===== src/rtl/frame_seq_pkg.sv =====
// -----------------------------------------------------------------------------
// frame_seq_pkg
// Shared definitions for the per-frame update sequencer of the pong display:
// sequencer state encoding, VGA 640x480@60 Hz line constants, default
// sequencing parameters and a small width helper.
// -----------------------------------------------------------------------------
package frame_seq_pkg;

    // Sequencer states
    typedef enum logic [1:0] {
        ST_IDLE   = 2'd0,
        ST_START  = 2'd1,
        ST_WAIT   = 2'd2,
        ST_COMMIT = 2'd3
    } seq_state_t;

    // VGA vertical timing (lines)
    localparam int LINE_W          = 10;
    localparam int VGA_VBLANK_LINE = 480;
    localparam int VGA_ACTIVE_LINE = 0;
    localparam int VGA_TOTAL_LINES = 525;

    // Sequencing defaults
    localparam int DEF_NUM_STAGES     = 4;
    localparam int DEF_TIMEOUT_CYCLES = 4096;

    // Bits needed to index n items; never less than one bit
    function automatic int idx_width(input int n);
        if (n > 1) begin
            return $clog2(n);
        end else begin
            return 1;
        end
    endfunction

endpackage : frame_seq_pkg


===== src/rtl/line_event_detect.sv =====
// -----------------------------------------------------------------------------
// line_event_detect
// Registers the timing generator's line counter and flags the first cycle on
// which it reaches the blanking-start and active-start lines.
//
// Ports:
//   clock       in   pixel clock
//   reset       in   asynchronous, active-high reset
//   y           in   current line number
//   vblank_evt  out  y has just become VBLANK_LINE
//   active_evt  out  y has just become ACTIVE_LINE
// -----------------------------------------------------------------------------
module line_event_detect
    import frame_seq_pkg::*;
#(
    parameter int VBLANK_LINE = VGA_VBLANK_LINE,
    parameter int ACTIVE_LINE = VGA_ACTIVE_LINE
) (
    input  logic              clock,
    input  logic              reset,
    input  logic [LINE_W-1:0] y,
    output logic              vblank_evt,
    output logic              active_evt
);

    logic [LINE_W-1:0] y_d_r;

    // Previous-cycle line value; resets to 0 so that y==0 right after reset
    // is not mistaken for the start of active video.
    always_ff @(posedge clock or posedge reset) begin
        if (reset) begin
            y_d_r <= {LINE_W{1'b0}};
        end else begin
            y_d_r <= y;
        end
    end

    assign vblank_evt = (y == LINE_W'(VBLANK_LINE)) && (y_d_r != LINE_W'(VBLANK_LINE));
    assign active_evt = (y == LINE_W'(ACTIVE_LINE)) && (y_d_r != LINE_W'(ACTIVE_LINE));

endmodule : line_event_detect


===== src/rtl/frame_update_sequencer.sv =====
// -----------------------------------------------------------------------------
// frame_update_sequencer
// On entry to vertical blanking, runs the game-logic update engines one at a
// time (start pulse, wait for done), then issues a single commit pulse so the
// render logic latches new object positions only during blanking. Active video
// starting mid-sequence aborts it (overrun); a stage that never answers aborts
// it after TIMEOUT_CYCLES (timeout).
//
// Ports:
//   clock         in   25 MHz pixel clock
//   reset         in   asynchronous, active-high reset
//   y             in   current line from timing generator
//   enable        in   arms sequencing for new frames
//   clear_status  in   clears sticky overrun/timeout flags
//   stage_done    in   per-stage done, only the active stage's bit is used
//   stage_start   out  one-hot, one-cycle start pulse to a stage
//   commit        out  one-cycle pulse after all stages finished
//   busy          out  sequencer is not idle
//   overrun       out  sticky: active video began before the sequence ended
//   timeout       out  sticky: a stage exceeded TIMEOUT_CYCLES
//   frame_count   out  committed frames, wraps 65535 -> 0
// -----------------------------------------------------------------------------
module frame_update_sequencer
    import frame_seq_pkg::*;
#(
    parameter int NUM_STAGES     = DEF_NUM_STAGES,
    parameter int VBLANK_LINE    = VGA_VBLANK_LINE,
    parameter int ACTIVE_LINE    = VGA_ACTIVE_LINE,
    parameter int TIMEOUT_CYCLES = DEF_TIMEOUT_CYCLES
) (
    input  logic                  clock,
    input  logic                  reset,
    input  logic [LINE_W-1:0]     y,
    input  logic                  enable,
    input  logic                  clear_status,
    input  logic [NUM_STAGES-1:0] stage_done,
    output logic [NUM_STAGES-1:0] stage_start,
    output logic                  commit,
    output logic                  busy,
    output logic                  overrun,
    output logic                  timeout,
    output logic [15:0]           frame_count
);

    localparam int IDX_W = idx_width(NUM_STAGES);
    localparam int CNT_W = idx_width(TIMEOUT_CYCLES);

    localparam logic [IDX_W-1:0] LAST_IDX  = IDX_W'(NUM_STAGES - 1);
    localparam logic [CNT_W-1:0] LAST_WAIT = CNT_W'(TIMEOUT_CYCLES - 1);

    logic vblank_evt_s;
    logic active_evt_s;

    seq_state_t            state_r, state_n;
    logic [IDX_W-1:0]      idx_r, idx_n;
    logic [CNT_W-1:0]      cnt_r, cnt_n;
    logic                  overrun_r, overrun_n;
    logic                  timeout_r, timeout_n;
    logic [NUM_STAGES-1:0] stage_start_r, stage_start_n;
    logic                  commit_r;
    logic                  busy_r;
    logic [15:0]           frame_count_r;
    logic                  set_overrun_s;
    logic                  set_timeout_s;

    line_event_detect #(
        .VBLANK_LINE (VBLANK_LINE),
        .ACTIVE_LINE (ACTIVE_LINE)
    ) u_line_event_detect (
        .clock      (clock),
        .reset      (reset),
        .y          (y),
        .vblank_evt (vblank_evt_s),
        .active_evt (active_evt_s)
    );

    // Next-state, stage index, wait counter and sticky flag logic
    always_comb begin
        state_n       = state_r;
        idx_n         = idx_r;
        cnt_n         = cnt_r;
        set_overrun_s = 1'b0;
        set_timeout_s = 1'b0;

        case (state_r)
            ST_IDLE: begin
                if (vblank_evt_s && enable) begin
                    state_n = ST_START;
                    idx_n   = {IDX_W{1'b0}};
                end else begin
                    state_n = ST_IDLE;
                end
            end
            ST_START: begin
                state_n = ST_WAIT;
                cnt_n   = {CNT_W{1'b0}};
            end
            ST_WAIT: begin
                // done is checked before the timeout so a late-but-valid done wins
                if (stage_done[idx_r]) begin
                    if (idx_r == LAST_IDX) begin
                        state_n = ST_COMMIT;
                    end else begin
                        state_n = ST_START;
                        idx_n   = idx_r + IDX_W'(1);
                    end
                end else if (cnt_r == LAST_WAIT) begin
                    state_n       = ST_IDLE;
                    set_timeout_s = 1'b1;
                end else begin
                    cnt_n = cnt_r + CNT_W'(1);
                end
            end
            ST_COMMIT: begin
                state_n = ST_IDLE;
            end
            default: begin
                state_n = ST_IDLE;
            end
        endcase

        // Active video starting overrides every other transition
        if ((state_r != ST_IDLE) && active_evt_s) begin
            state_n       = ST_IDLE;
            set_overrun_s = 1'b1;
            set_timeout_s = 1'b0;
        end else begin
            set_overrun_s = 1'b0;
        end

        // A flag being set in the same cycle as clear_status stays set
        if (set_overrun_s) begin
            overrun_n = 1'b1;
        end else if (clear_status) begin
            overrun_n = 1'b0;
        end else begin
            overrun_n = overrun_r;
        end

        if (set_timeout_s) begin
            timeout_n = 1'b1;
        end else if (clear_status) begin
            timeout_n = 1'b0;
        end else begin
            timeout_n = timeout_r;
        end

        stage_start_n = {NUM_STAGES{1'b0}};
        if (state_n == ST_START) begin
            stage_start_n[idx_n] = 1'b1;
        end else begin
            stage_start_n = {NUM_STAGES{1'b0}};
        end
    end

    // State, counters, sticky flags and registered output decode
    always_ff @(posedge clock or posedge reset) begin
        if (reset) begin
            state_r       <= ST_IDLE;
            idx_r         <= {IDX_W{1'b0}};
            cnt_r         <= {CNT_W{1'b0}};
            overrun_r     <= 1'b0;
            timeout_r     <= 1'b0;
            stage_start_r <= {NUM_STAGES{1'b0}};
            commit_r      <= 1'b0;
            busy_r        <= 1'b0;
        end else begin
            state_r       <= state_n;
            idx_r         <= idx_n;
            cnt_r         <= cnt_n;
            overrun_r     <= overrun_n;
            timeout_r     <= timeout_n;
            stage_start_r <= stage_start_n;
            commit_r      <= (state_n == ST_COMMIT);
            busy_r        <= (state_n != ST_IDLE);
        end
    end

    // Committed-frame counter; increments as COMMIT is entered so the new
    // count is visible alongside the commit pulse
    always_ff @(posedge clock or posedge reset) begin
        if (reset) begin
            frame_count_r <= 16'd0;
        end else if (state_n == ST_COMMIT) begin
            frame_count_r <= frame_count_r + 16'd1;
        end
    end

    assign stage_start = stage_start_r;
    assign commit      = commit_r;
    assign busy        = busy_r;
    assign overrun     = overrun_r;
    assign timeout     = timeout_r;
    assign frame_count = frame_count_r;

endmodule : frame_update_sequencer

===== config.mk =====
export PLATFORM = asap7
export DESIGN_NAME = frame_update_sequencer
export DESIGN_NICKNAME = d
export VERILOG_FILES = /design/src/rtl/frame_seq_pkg.sv /design/src/rtl/line_event_detect.sv /design/src/rtl/frame_update_sequencer.sv
export SDC_FILE = /design/constraint.sdc
export NUM_CORES = 1
export LEC_CHECK = 0
export BUFFER_PORTS_ARGS = -buffer_cell BUFx2_ASAP7_75t_R
export CELL_PAD_IN_SITES_DETAIL_PLACEMENT = 0
export CELL_PAD_IN_SITES_GLOBAL_PLACEMENT = 2
export CORE_MARGIN = 2
export CORE_UTILIZATION = 35
export CORNER = TC
export CTS_CLUSTER_DIAMETER = 15
export DETAILED_ROUTE_END_ITERATION = 8
export GPL_TIMING_DRIVEN = 1
export PLACE_DENSITY_LB_ADDON = 0.1
export SETUP_SLACK_MARGIN = 30.0
export SYNTH_ARGS = -nofsm -noshare
export SYNTH_HDL_FRONTEND = slang
export SYNTH_HIERARCHICAL = 1
export SYNTH_MINIMUM_KEEP_SIZE = 0
export SYNTH_SLANG_ARGS = --single-unit

===== constraint.sdc =====
# times in ps, capacitances in fF
create_clock -name clock -period 330 [get_ports clock]
set_input_delay 33 -clock clock [delete_from_list [all_inputs] [get_ports clock]]
set_output_delay 33 -clock clock [all_outputs]
set_load 1 [all_outputs]

==> Word-level counts from Yosys, hierarchy flattened <==
Index checks and enable logic that the tools add are counted.
{ "word_totals": {"output_inout_bits": 24, "wordCells": 67, "inputBits": 18, "reg_bits": 50} }
{ "op_classes": {"n_addsub": 3, "eq_ne": 11, "muxes": 26, "magnitude_cmp": 3, "reduce_logical": 14} }
{ "op_table": {"columns": ["operator", "count"], "rows": [
  ["2-to-1 mux 12 bit", 2],
  ["one-hot mux 12 bit (2 select lines)", 1],
  ["adder 16 x 1 -> 16 bit (second input constant)", 1],
  ["2-to-1 mux 2 bit", 7],
  ["adder 12 x 1 -> 12 bit (second input constant)", 1],
  ["== test 12 bit (second input constant)", 1],
  ["2-to-1 mux 1 bit", 11],
  ["== test 10 x 9 -> 1 bit (second input constant)", 1],
  ["zero test 10 bit", 1],
  ["inequality test 10 x 9 -> 1 bit (second input constant)", 1],
  ["nonzero test 10 bit", 1],
  ["nonzero test 2 bit", 5],
  ["== test 2 bit (second input constant)", 4],
  ["one-hot mux 2 bit (4 select lines)", 1],
  ["less-than comparator 2 x 3 -> 1 bit (second input constant)", 2],
  ["logical AND 1 bit", 5],
  ["== test 2 x 1 -> 1 bit (second input constant)", 2],
  ["2-to-1 mux 4 bit", 1],
  ["inequality test 2 bit (second input constant)", 2],
  ["one-hot mux 2 bit (2 select lines)", 1],
  ["AND reduction 3 bit", 1],
  ["adder 2 x 1 -> 2 bit (second input constant)", 1],
  ["binary-select mux 1 bit (select 2 bit)", 1],
  ["demux 1 bit (select 2 bit)", 1],
  ["2 further kinds", 2]
]} }

==> Depth between registers and ports, before layout <==
Gate-level depths: netlist of run 1.
{ "depth": {"depth_word": 10, "mapped_depth": 10, "depth_no_buf": 9} }

==> Cells and area by module <==
The synthesis of run 1 kept the hierarchy.
{ "by_module_without_submodules": {"columns": ["module", "instances", "seq_area_each_um2", "cells_each", "area_per_inst_um2"], "rows": [
  ["frame_update_sequencer", 1, 15.163, 219, 31.362],
  ["line_event_detect", 1, 3.791, 24, 5.103]
]} }

==> Least setup slack after synthesis of run 1 <==
Ideal clock, no wire load.
{ "synth_timing": {"path_kind": "register to register", "from": "register u_line_event_detect.y_d_r[3]", "to": "register frame_count_r[3] (netlist: frame_count[3])", "stages_incl_launch_ff": 10, "path_buffers": 1, "synth_period_minus_slack_ps": 325.0, "path_slack_ps": 5.0, "required_ps": 311.1, "setup_ps": 18.9, "arrival_time_ps": 306.2, "cell_sequence": "DFFASRHQNx1 > AND4x1 > AND3x1 > AOI211x1 > INVx1 > AND3x1 > NAND2x1 > BUFx2 > OR4x1 > XNOR2x2"} }
{ "synth_lines": {"columns": ["item", "line_no", "source"], "rows": [
  ["start: declaration", "line_event_detect.sv:26", "logic [LINE_W-1:0] y_d_r;"],
  ["start signal: assignment", "line_event_detect.sv:32", "y_d_r <= {LINE_W{1'b0}};"],
  ["start signal: assignment", "line_event_detect.sv:34", "y_d_r <= y;"],
  ["nonzero test 10 bit", "line_event_detect.sv:39", "assign active_evt = (y == LINE_W'(ACTIVE_LINE)) && (y_d_r != LINE_W'(ACTIVE_LINE));"],
  ["logical AND 1 bit", "line_event_detect.sv:39", null],
  ["net active_evt_s", "frame_update_sequencer.sv:52", "logic active_evt_s;"],
  ["logical AND 1 bit", "frame_update_sequencer.sv:123", "if ((state_r != ST_IDLE) && active_evt_s) begin"],
  ["2-to-1 mux 2 bit", "frame_update_sequencer.sv:123", null],
  ["== test 2 bit", "frame_update_sequencer.sv:184", "end else if (state_n == ST_COMMIT) begin"],
  ["end signal: assignment", "frame_update_sequencer.sv:185", "frame_count_r <= frame_count_r + 16'd1;"],
  ["end: declaration", "frame_update_sequencer.sv:62", "logic [15:0] frame_count_r;"]
]} }
The timed path passes the listed nets, and every way through them passes these cells.
A chain may end at the register's enable or synchronous reset.

==> Worst setup path after layout of run 1 <==
{ "layout_timing": {"from": "register u_line_event_detect.y_d_r[3]", "to": "register frame_count_r[15] (netlist: frame_count[15])"} }
The elaborated chain is that of the path after synthesis.

==> results.md, run 1 <==
- Synth unique cells: 28
- Core box area: 101 um^2
- CTS tree: done
- Comb power frac: 33.8%
- Overflow after GRT: 0
- Post-route DRC: 0
- Layout cell share with drive strength beyond 1: 39.0%
- Main flop type after synthesis: DFFASRHQNx1
- Critical path fanouts, max: 5
- R2r setup slk: 18 ps
- CTS H-tree depth: 2
- Switching Fraction: 35.7%
- # clock sinks: 50
- Slowest CP cell: DFFASRHQNx1
- Std-Cell Rows: 37
- Mapped Area: 36.5 um^2
- CP startpoint kind: flip-flop
- Register area: 19.0 um^2
- Setup total negative slack: 0 ps
- Synth Area per Inst: 0.150 um^2
- DRT iter0 DRCs: 43
- Vias per Instance: 5.64
- Dpl hpwl: 528 um
- Number of synthesized register bits: 50
- Initial Utilization: 36.0%
- Worst slew pin tran: 125 ps
- DIE AREA: 202 um^2
- Max IR drop VDD: 0.00250 V
- Area contributors post-synth: DFFASRHQNx1 52%, INVx1 6.4%, XNOR2x2 5.3%
- Reg2Reg Launch Point: u_line_event_detect/y_d_r[3]$_DFF_PP0_
- Clk_skew: 5.59 ps
- Post-Syn Instances: 243
- Max-cap violations: 0
- Synth top cells by count: 53 x INVx1, 50 x DFFASRHQNx1, 14 x AO21x1
- P_sw: 0.000130 W
- Antenna Cells: 0
- Most common cell in the netlist: INVx1
- Worst R2R Path Depth: 8
- Area occupied by multi-input gates: 15.0 um^2
- Avg WL per Cell: 1.57 um
- Port bufs: 41
- Vias in the first global route: 2500
- Util after Layout: 48.5%
- Final Hold Fails: 0
- Setup violations, final: 0
- Reg power frac: 41.9%
- Post-route ant nets: 0
- Vias: 2645
- CTS buffer count: 5
- Sequential area share after synthesis: 52.0%
- CP peak stage delay: 62 ps
- Critical path destination: frame_count[15]$_DFFE_PP0P_
- Post-synth top area cell: DFFASRHQNx1
- Final min period: 312 ps
- Drt pass-1 iters: 4
- Die height: 14.2 um
- Area delta synth->final: 35.0%
- Clock share of power: 24.3%
- Hold Crit Start: clear_status
- Nets@finish: 412
- Clock transition at the registers of the reported paths: 44 ps
- Worst Setup End Kind: flip-flop
- Crit-path cells: AND4x1 -> AND3x1 -> AOI211x1 -> INVx1 -> AND3x4 -> AND5x2 -> AND4x1 -> XNOR2x2
- Most frequent cell on the critical path: AND4x1
- Yosys warnings: 33
- RSZ-0062 raised after global routing: yes
- Fraction of registers with async set or reset after synthesis: 100%
- Reg2Reg Capture Point: frame_count[15]$_DFFE_PP0P_
- Die Wd: 14.2 um
- Cell Int Power: 0.000234 W
- First-pass GRT wire length: 1200 um
- Worst EP arrival: 356 ps
- CP Data Required Time: 374 ps
- PD cells: 7400 nW/um^2
- CP Class: flip-flop to flip-flop
- Worst setup path startpoint: u_line_event_detect/y_d_r[3]$_DFF_PP0_
- I/O pin count: 42
- Largest net degree at the start of global routing: 41
- Fmax: 3210 MHz
- Final Max Slew Viols: 0
- GRT Overall Usage: 4.60%
- CTS Buffer Depth: 2
- Leak pwr: 38.1 nW
- Fin crit share: 94.4%
- Insertion delay to the later sink of the worst-skew pair: 58 ps
- GP Congestion: 0.523
- Final WL: 736 um
- CTS root buf: BUFx2
- Rel. slew slack: 60.9%
- Status: finished clean
- FILL cells: 581
- Min-delay worst type: primary input to flip-flop
- Top cell type's share of synthesized area: 52.0%
-- cell families after synthesis --
| group | synth area share [%] |
|---|---|
| other | 0.240 |
| buffers and inverters | 8.36 |
| AND/OR/NAND/NOR | 19.0 |
| AO/OA/AOI/OAI | 15.1 |
| XOR/XNOR | 5.28 |
| flip-flops | 52.0 |
-- cell type report --
cell class | instances | share of cell area [%]
sequential | 50 | 38.5
multi-input combinational | 131 | 30.4
timing repair buffer | 103 | 16.0
inverter | 53 | 4.77
tie | 50 | 4.44
tap | 74 | 4.38
clock buffer | 7 | 1.24
clock inverter | 1 | 0.237
-- metrics by stage --
step           hold slack [ps]  cells  instance area (um^2)  total power [W]  setup slack (ps)
2_1_floorplan             22.6    291                  39.0         0.000237              20.9
3_3_place_gp              39.9    413                  44.6         0.000266              16.6
3_5_place_dp              39.8    413                  44.6         0.000266              16.4
4_1_cts                   1.00    456                  48.1         0.000361              12.3
5_1_grt                   4.20    469                  49.2         0.000382              3.23
6_report                  8.66    469                  49.2         0.000364              18.4
-- layout by cell type (no fill, tap or decap), types with 5 or more instances in the layout --
cell type	synthesis	routed
BUFx2	6	82
NAND2x1	9	9
TIEHIx1	2	50
BUFx3	0	27
AO21x1	14	13
AO22x1	5	5
INVx1	53	51
XNOR2x2	12	12
AND2x2	9	9
OR5x1	5	5
OR4x1	10	10
DFFASRHQNx1	50	50
AND4x1	7	6
NOR2x1	5	5
OAI21x1	6	6
AND3x1	11	9
OR3x1	9	9
-- how the worst min path moves through the flow --
stage,slack (ps),endpoint,depth (start not counted)
2_1_floorplan,23,u_line_event_detect/y_d_r[0]$_DFF_PP0_,0
3_3_place_gp,40,u_line_event_detect/y_d_r[1]$_DFF_PP0_,1
3_5_place_dp,40,u_line_event_detect/y_d_r[1]$_DFF_PP0_,1
4_1_cts,1,u_line_event_detect/y_d_r[8]$_DFF_PP0_,3
5_1_grt,4,overrun$_DFFE_PP0P_,4
6_report,9,overrun$_DFFE_PP0P_,4
-- worst max-delay path, delay by kind of cell (launching register included) --
kind                   cells  cell delay, ps
AND/OR/NAND/NOR            5             171
XOR/XNOR                   1              23
buffers and inverters      1              19
flip-flops                 1              62
AO/OA/AOI/OAI              1              22
-- power groups by stage --
| stage | clock, W | combinational [W] | sequential (W) |
|---|---|---|---|
| after floorplan | 0 | 0.0000738 | 0.000163 |
| after global placement | 0 | 0.000108 | 0.000158 |
| after detailed placement | 0 | 0.000108 | 0.000158 |
| after CTS | 0.0000919 | 0.000116 | 0.000153 |
| after global routing | 0.0000973 | 0.000131 | 0.000154 |
| final | 0.0000884 | 0.000123 | 0.000153 |
-- layer usage --
| metal | share of wire, % | wire, um | track usage (%) |
|---|---|---|---|
| M2 | 39 | 287 | 9.58 |
| M3 | 48 | 350 | 8.87 |
| M4 | 9.4 | 69 | 2.48 |
| M5 | 4.1 | 30 | 1.67 |
| M6 | 0 | 0 | 0 |
| M7 | 0 | 0 | 0 |
-- registers in the layout (all words and copies together), names as in the netlist --
name	count
idx_r	2
stage_start	4
timeout	1
overrun	1
busy	1
cnt_r	12
u_line_event_detect/y_d_r	10
frame_count	16
commit	1
state_r	2
-- timing repair --
| item | 4_1_cts | 5_1_grt |
|---|---|---|
| setup buffers | 4 | 8 |
| resized for setup | 2 | 3 |
| endpoints found under the hold margin | 23 | 4 |
| pin swaps | 3 | 12 |
| hold buffers | 31 | 4 |
| gates cloned | 0 | 1 |
| setup endpoints to repair | 11 | 19 |
Power figures use the tool's default switching activity.
==> run 2: changes to the inputs <==
- CELL_PAD_IN_SITES_GLOBAL_PLACEMENT: 2 -> 1
==> run 2 against run 1 <==
  * First-iteration DRC count is 16% higher
  * Register-to-register slack worse by 3 ps
  * Via count is 0.72% lower
  * Critical path depth stayed put
  * Cell count is 1.1% lower
  * Critical endpoint unchanged
  * Final area is 0.77% lower
  * Clock power is 12% lower
  * Sequential share of layout area is 0.30 points higher
==> results.md, run 2 (synthesis results as in run 1) <==
- First-pass GRT wire length: 1150 um (was 1200 um)
- Initial Utilization: 36.0% (unchanged)
- Worst EP arrival: 356 ps (about the same)
- CTS Buffer Depth: 2 (unchanged)
- Layout cell share with drive strength beyond 1: 37.7% (was 39.0%)
- Vias per Instance: 5.66 (was 5.64)
- Final min period: 314 ps (was 312 ps)
- Std-Cell Rows: 37 (unchanged)
- CP Data Required Time: 372 ps (was 374 ps)
- Port bufs: 41 (unchanged)
- FILL cells: 559 (was 581)
- Crit-path cells: AND4x1 -> AND3x1 -> AOI211x1 -> INVx1 -> AND3x4 -> AND5x2 -> AND4x1 -> XNOR2x2 (unchanged)
- Critical path fanouts, max: 5 (unchanged)
- CP Class: flip-flop to flip-flop (unchanged)
- GP Congestion: 0.552 (was 0.523)
- Worst Setup End Kind: flip-flop (unchanged)
- Clk_skew: 6.18 ps (was 5.59 ps)
- Cell Int Power: 0.000229 W (was 0.000234 W)
- Worst slew pin tran: 125 ps (about the same)
- Insertion delay to the later sink of the worst-skew pair: 57 ps (was 58 ps)
- P_sw: 0.000129 W (was 0.000130 W)
- Post-route DRC: 0 (unchanged)
- # clock sinks: 50 (unchanged)
- Overflow after GRT: 0 (unchanged)
- Drt pass-1 iters: 3 (was 4)
- Crit path max-delay family: simple AND/OR/NAND/NOR gates (unchanged)
- Slowest CP cell: DFFASRHQNx1 (unchanged)
- Comb power frac: 35.5% (was 33.8%)
- Antenna Cells: 0 (unchanged)
- Nets@finish: 407 (was 412)
- Fmax: 3180 MHz (was 3210 MHz)
- Layout Cells excl Fill: 464 (was 469)
- Setup violations, final: 0 (unchanged)
- CP peak stage delay: 62 ps (about the same)
- Reg power frac: 42.7% (was 41.9%)
- Most frequent cells in the layout: 78 x BUFx2, 53 x INVx1, 50 x DFFASRHQNx1, 50 x TIEHIx1, 25 x BUFx3 (was 82 x BUFx2, 51 x INVx1, 50 x DFFASRHQNx1, 50 x TIEHIx1, 27 x BUFx3)
- Die Wd: 14.2 um (unchanged)
- Vias: 2626 (was 2645)
- M2 GRT Util: 9.51% (was 9.58%)
- DRT iter0 DRCs: 50 (was 43)
- CTS root buf: BUFx2 (unchanged)
- Min-delay worst type: primary input to async pin (was primary input to flip-flop)
- I/O pin count: 42 (unchanged)
- CTS buffer count: 5 (unchanged)
- Post-route ant nets: 0 (unchanged)
- Die height: 14.2 um (unchanged)
- Final Max Slew Viols: 0 (unchanged)
- Clock transition at the registers of the reported paths: 42 ps (was 44 ps)
- Leak pwr: 37.8 nW (was 38.1 nW)
- Most common cell after layout, fill and taps aside: BUFx2 (unchanged)
- Final Hold Fails: 0 (unchanged)
- CTS tree: done (unchanged)
- PD cells: 7320 nW/um^2 (was 7400 nW/um^2)
- Max-cap violations: 0 (unchanged)
- Dpl hpwl: 545 um (was 528 um)
- GRT busiest layer: M2 (unchanged)
- Area delta synth->final: 34.0% (was 35.0%)
- Bufs and invs on worst path: 1 (unchanged)
- Core box area: 101 um^2 (unchanged)
- CP startpoint kind: flip-flop (unchanged)
- Switching Fraction: 36.0% (was 35.7%)
- Largest net degree at the start of global routing: 41 (unchanged)
- Avg WL per Cell: 1.58 um (was 1.57 um)
- Clock share of power: 21.8% (was 24.3%)
- M4 Use GR: 2.50% (was 2.48%)
- GRT Overall Usage: 4.41% (was 4.60%)
- Status: finished clean (unchanged)
- Area occupied by multi-input gates: 15.0 um^2 (about the same)
- M3 Use GR: 8.34% (was 8.87%)
- Fin crit share: 95.2% (was 94.4%)
- Largest register FFs: 16 (unchanged)
- Rel. slew slack: 61.0% (was 60.9%)
- Most frequent cell on the critical path: AND4x1 (unchanged)
- Inst Count DP: 413 (unchanged)
- Setup total negative slack: 0 ps (unchanged)
- Register area: 19.0 um^2 (unchanged)
- RSZ-0062 raised after global routing: yes (unchanged)
- Vias in the first global route: 2413 (was 2500)
- Max IR drop VDD: 0.00242 V (was 0.00250 V)
- CTS H-tree depth: 2 (unchanged)
- Final WL: 733 um (was 736 um)
- DIE AREA: 202 um^2 (unchanged)
-- run 2: cell count changes in the layout (fill, tap and decap cells not counted) --
cell | before | now
AO21x1 | 13 | 14
AO21x2 | 1 | 0
BUFx2 | 82 | 78
BUFx3 | 27 | 25
BUFx6f | 0 | 2
BUFx8 | 1 | 0
INVx1 | 51 | 53
INVx2 | 2 | 0
INVx3 | 0 | 1
INVx6 | 1 | 0
NAND2x1 | 9 | 8
NAND2x2 | 1 | 2
-- run 2: power groups by stage --
stage          sequential (W)  clock (W)  combinational, W
2_1_floorplan        0.000163          0         0.0000738
3_3_place_gp         0.000158          0          0.000108
3_5_place_dp         0.000158          0          0.000108
4_1_cts              0.000154  0.0000796          0.000115
5_1_grt              0.000154  0.0000847          0.000135
6_report             0.000153  0.0000780          0.000127
-- run 2: worst register-to-register path, stage by stage (launching register included) --
cell         delay [ps]
DFFASRHQNx1          62
AND4x1               32
AND3x1               30
AOI211x1             23
INVx1                19
AND3x4               34
AND5x2               41
AND4x1               37
XNOR2x2              23
-- run 2: worst paths after layout --
check                                                  startpoint                                endpoint  slack (ps)  depth (start not counted)
setup / recovery           u_line_event_detect/y_d_r[3]$_DFF_PP0_             frame_count[15]$_DFFE_PP0P_          16                          8
hold / removal                                              reset  u_line_event_detect/y_d_r[3]$_DFF_PP0_           3                          3
setup reg to reg           u_line_event_detect/y_d_r[3]$_DFF_PP0_             frame_count[15]$_DFFE_PP0P_          16                          8
hold reg to reg                               overrun$_DFFE_PP0P_                     overrun$_DFFE_PP0P_          54                          1
max in group asynchronous                                   reset                    cnt_r[8]$_DFFE_PP0P_         266                          4
min in group clock                                           y[7]  u_line_event_detect/y_d_r[7]$_DFF_PP0_           6                          3
-- run 2: stage by stage --
stage          hold WS, ps  worst slack (ps)  total power (W)  instance area (um^2)  utilization, %
6_report              2.59              15.9         0.000358                  48.9            48.2
5_1_grt              0.501              6.67         0.000373                  48.9            48.2
4_1_cts               1.96              14.9         0.000348                  47.4            46.8
3_5_place_dp          39.6              16.8         0.000266                  44.6            44.0
3_3_place_gp          39.8              20.8         0.000266                  44.6            44.0
2_1_floorplan         22.6              20.9         0.000237                  39.0               -
-- run 2: final cells by class --
type	count	area share (%)
clock inverter	1	0.149
sequential	50	38.8
tap	74	4.42
timing repair buffer	98	15.7
tie	50	4.48
multi-input combinational	131	30.7
clock buffer	7	1.04
inverter	53	4.74
-- run 2: per-layer routing --
metal / wire length [um] / part of all wire [%]
M2: 291 / 40
M3: 335 / 46
M4: 79 / 11
M5: 25 / 3.4
M6: 0 / 0
M7: 0 / 0
-- run 2: repair_timing --
| item | CTS | global route |
|---|---|---|
| gates cloned | 0 | 1 |
| endpoints found under the hold margin | 23 | 6 |
| setup endpoints to repair | 11 | 16 |
| hold buffers | 24 | 6 |
| resized for setup | 1 | 3 |
| pin swaps | 5 | 10 |
| setup buffers | 4 | 8 |
==> run 3: changes to the inputs <==
- clock period: 330 -> 274 ps (I/O delays scaled with it)
==> run 3 against run 2 <==
  * Highest routed layer unchanged
  * Cell count rose by 7.5%
  * Worst hold slack gained 9.0 ps
  * Register-to-register slack got worse by 54 ps
  * The run now ends with setup timing unresolved
==> results.md, run 3 (synthesis results as in run 1) <==
- Status: finished, violations left (was finished clean)
- Failing checks: setup timing
- Dpl hpwl: 577 um (was 545 um)
- Cell Int Power: 0.000283 W (was 0.000229 W)
- Most frequent cell on the critical path: AND4x1 (unchanged)
- Clock share of power: 20.8% (was 21.8%)
- Vias in the first global route: 2697 (was 2413)
- Rel. slew slack: 60.3% (was 61.0%)
- First-pass GRT wire length: 1240 um (was 1150 um)
- Leak pwr: 45.1 nW (was 37.8 nW)
- Final min period: 313 ps (was 314 ps)
- Most frequent cells in the layout: 81 x BUFx2, 53 x BUFx3, 51 x INVx1 (was 78 x BUFx2, 53 x INVx1, 50 x DFFASRHQNx1, 50 x TIEHIx1, 25 x BUFx3)
- Comb power frac: 38.2% (was 35.5%)
- FILL cells: 592 (was 559)
- CTS H-tree depth: 2 (unchanged)
- GRT Overall Usage: 4.85% (was 4.41%)
- Worst EP arrival: 357 ps (was 356 ps)
- Worst slew pin tran: 127 ps (was 125 ps)
- Critical path fanouts, max: 5 (unchanged)
- Crit-path cells: AND4x1 -> AND3x1 -> AOI211x1 -> INVx1 -> AND3x4 -> AND5x2 -> AND4x1 -> XNOR2x2 (unchanged)
- CP peak stage delay: 62 ps (about the same)
- Crit path max-delay family: simple AND/OR/NAND/NOR gates (unchanged)
- Antenna Cells: 0 (unchanged)
- CP Data Required Time: 318 ps (was 372 ps)
- Post-route ant nets: 0 (unchanged)
- Bufs and invs on worst path: 1 (unchanged)
- M2 GRT Util: 10.5% (was 9.51%)
- # clock sinks: 50 (unchanged)
- Overall Power: 0.000446 W (was 0.000358 W)
- Vias per Instance: 5.56 (was 5.66)
- GP Congestion: 0.552 (about the same)
- Reg2Reg Launch Point: u_line_event_detect/y_d_r[0]$_DFF_PP0_ (was u_line_event_detect/y_d_r[3]$_DFF_PP0_)
- Setup WS pre-CTS: -34.2 ps (was 16.8 ps)
- Layout cell share with drive strength beyond 1: 44.5% (was 37.7%)
- M3 Use GR: 9.44% (was 8.34%)
- Die height: 14.2 um (unchanged)
- Nets@finish: 443 (was 407)
- Final Hold Fails: 0 (unchanged)
- CTS buffer count: 5 (unchanged)
- Largest net degree at the start of global routing: 41 (unchanged)
- Clock transition at the registers of the reported paths: 46 ps (was 42 ps)
- I/O pin count: 42 (unchanged)
- Core box area: 101 um^2 (unchanged)
- CP Class: flip-flop to flip-flop (unchanged)
- Worst setup path startpoint: u_line_event_detect/y_d_r[0]$_DFF_PP0_ (was u_line_event_detect/y_d_r[3]$_DFF_PP0_)
- P_sw: 0.000164 W (was 0.000129 W)
- Setup total negative slack: -504 ps (was 0 ps)
- Worst Setup End Kind: flip-flop (unchanged)
- M4 Use GR: 2.40% (was 2.50%)
- Worst setup margin: -38.5 ps (was 15.9 ps)
- Overflow after GRT: 0 (unchanged)
- Avg WL per Cell: 1.57 um (was 1.58 um)
- Reg power frac: 41.0% (was 42.7%)
- Final Max Slew Viols: 0 (unchanged)
- Area delta synth->final: 43.8% (was 34.0%)
- Insertion delay to the later sink of the worst-skew pair: 59 ps (was 57 ps)
- Drt pass-1 iters: 3 (unchanged)
- R2r setup slk: -39 ps (was 16 ps)
- Final WL: 782 um (was 733 um)
- Setup violations, final: 23 (was 0)
- GRT busiest layer: M2 (unchanged)
- Largest register FFs: 16 (unchanged)
- Std-Cell Rows: 37 (unchanged)
- Max-cap violations: 0 (unchanged)
- Port bufs: 41 (unchanged)
- Clk_skew: 6.59 ps (was 6.18 ps)
- CTS Buffer Depth: 2 (unchanged)
- Die Wd: 14.2 um (unchanged)
- Fin crit share: 114% (was 95.2%)
- CTS root buf: BUFx2 (unchanged)
- Vias: 2775 (was 2626)
- Area occupied by multi-input gates: 15.5 um^2 (was 15.0 um^2)
- Min-delay worst type: primary input to async pin (unchanged)
- DRT iter0 DRCs: 66 (was 50)
- RSZ-0062 raised after global routing: yes (unchanged)
- Post-route DRC: 0 (unchanged)
- Slowest CP cell: DFFASRHQNx1 (unchanged)
- CP startpoint kind: flip-flop (unchanged)
- Register area: 19.0 um^2 (unchanged)
- Switching Fraction: 36.7% (was 36.0%)
- Most common cell after layout, fill and taps aside: BUFx2 (unchanged)
- Initial Utilization: 36.0% (unchanged)
- Fmax: 3200 MHz (was 3180 MHz)
- PD cells: 8520 nW/um^2 (was 7320 nW/um^2)
- Max IR drop VDD: 0.00337 V (was 0.00242 V)
- DIE AREA: 202 um^2 (unchanged)
- CTS tree: done (unchanged)
-- run 3: cell count changes in the layout (fill, tap and decap cells not counted), sizes merged --
cell,change
AO211,+1
INV,+1
BUF,+33
-- run 3: through the flow --
step                cells  area [um^2]  hold slack (ps)  utilization, %
floorplan             291         39.4             17.0               -
global route          499         52.4             7.01            51.7
CTS                   493         51.9            0.250            51.2
global placement      440         47.3             34.1            46.7
detailed placement    440         47.3             34.0            46.7
finish                499         52.4             11.6            51.7
-- run 3: power by group through the flow --
stage               combinational (W)  sequential, W  clock (W)
finish                       0.000171       0.000183  0.0000930
global route                 0.000180       0.000184   0.000102
CTS                          0.000169       0.000183  0.0000955
detailed placement           0.000148       0.000191          0
global placement             0.000148       0.000191          0
floorplan                   0.0000924       0.000196          0
-- run 3: worst paths after layout --
kind                                                     endpoint  depth (start not counted)
min in group clock         u_line_event_detect/y_d_r[2]$_DFF_PP0_                          4
hold / removal             u_line_event_detect/y_d_r[4]$_DFF_PP0_                          4
max in group asynchronous             frame_count[12]$_DFFE_PP0P_                          4
hold reg to reg                               overrun$_DFFE_PP0P_                          1
setup / recovery                      frame_count[15]$_DFFE_PP0P_                          8
setup reg to reg                      frame_count[15]$_DFFE_PP0P_                          8
-- run 3: per-layer routing --
layer | routed length, um | share of wire (%)
M7 | 0 | 0
M6 | 0 | 0
M2 | 310 | 40
M5 | 24 | 3.1
M4 | 69 | 8.8
M3 | 377 | 48
-- run 3: cell type report --
type                            instances  share of cell area [%]
Timing Repair Buffer                  133                    20.5
Multi-Input combinational cell        132                    29.5
Tap cell                               74                    4.12
Inverter                               53                    4.48
Clock inverter                          2                   0.334
Sequential cell                        50                    36.2
Tie cell                               50                    4.17
Clock buffer                            5                   0.695
-- run 3: worst reg2reg max path, delay by kind of cell (launching register included) --
family / cells / stage delay, ps
compound gates: 1 / 22
xor+xnor: 1 / 23
buf+inv: 1 / 19
flops: 1 / 62
simple gates: 5 / 170
-- run 3: timing repair --
| item | 4_1_cts | 5_1_grt |
|---|---|---|
| setup endpoints to repair | 37 | 38 |
| endpoints found under the hold margin | 22 | 1 |
| hold buffers | 34 | 1 |
| resized for setup | 5 | 3 |
| pin swaps | 24 | 11 |
| setup buffers | 11 | 4 |
| gates cloned | 1 | 1 |
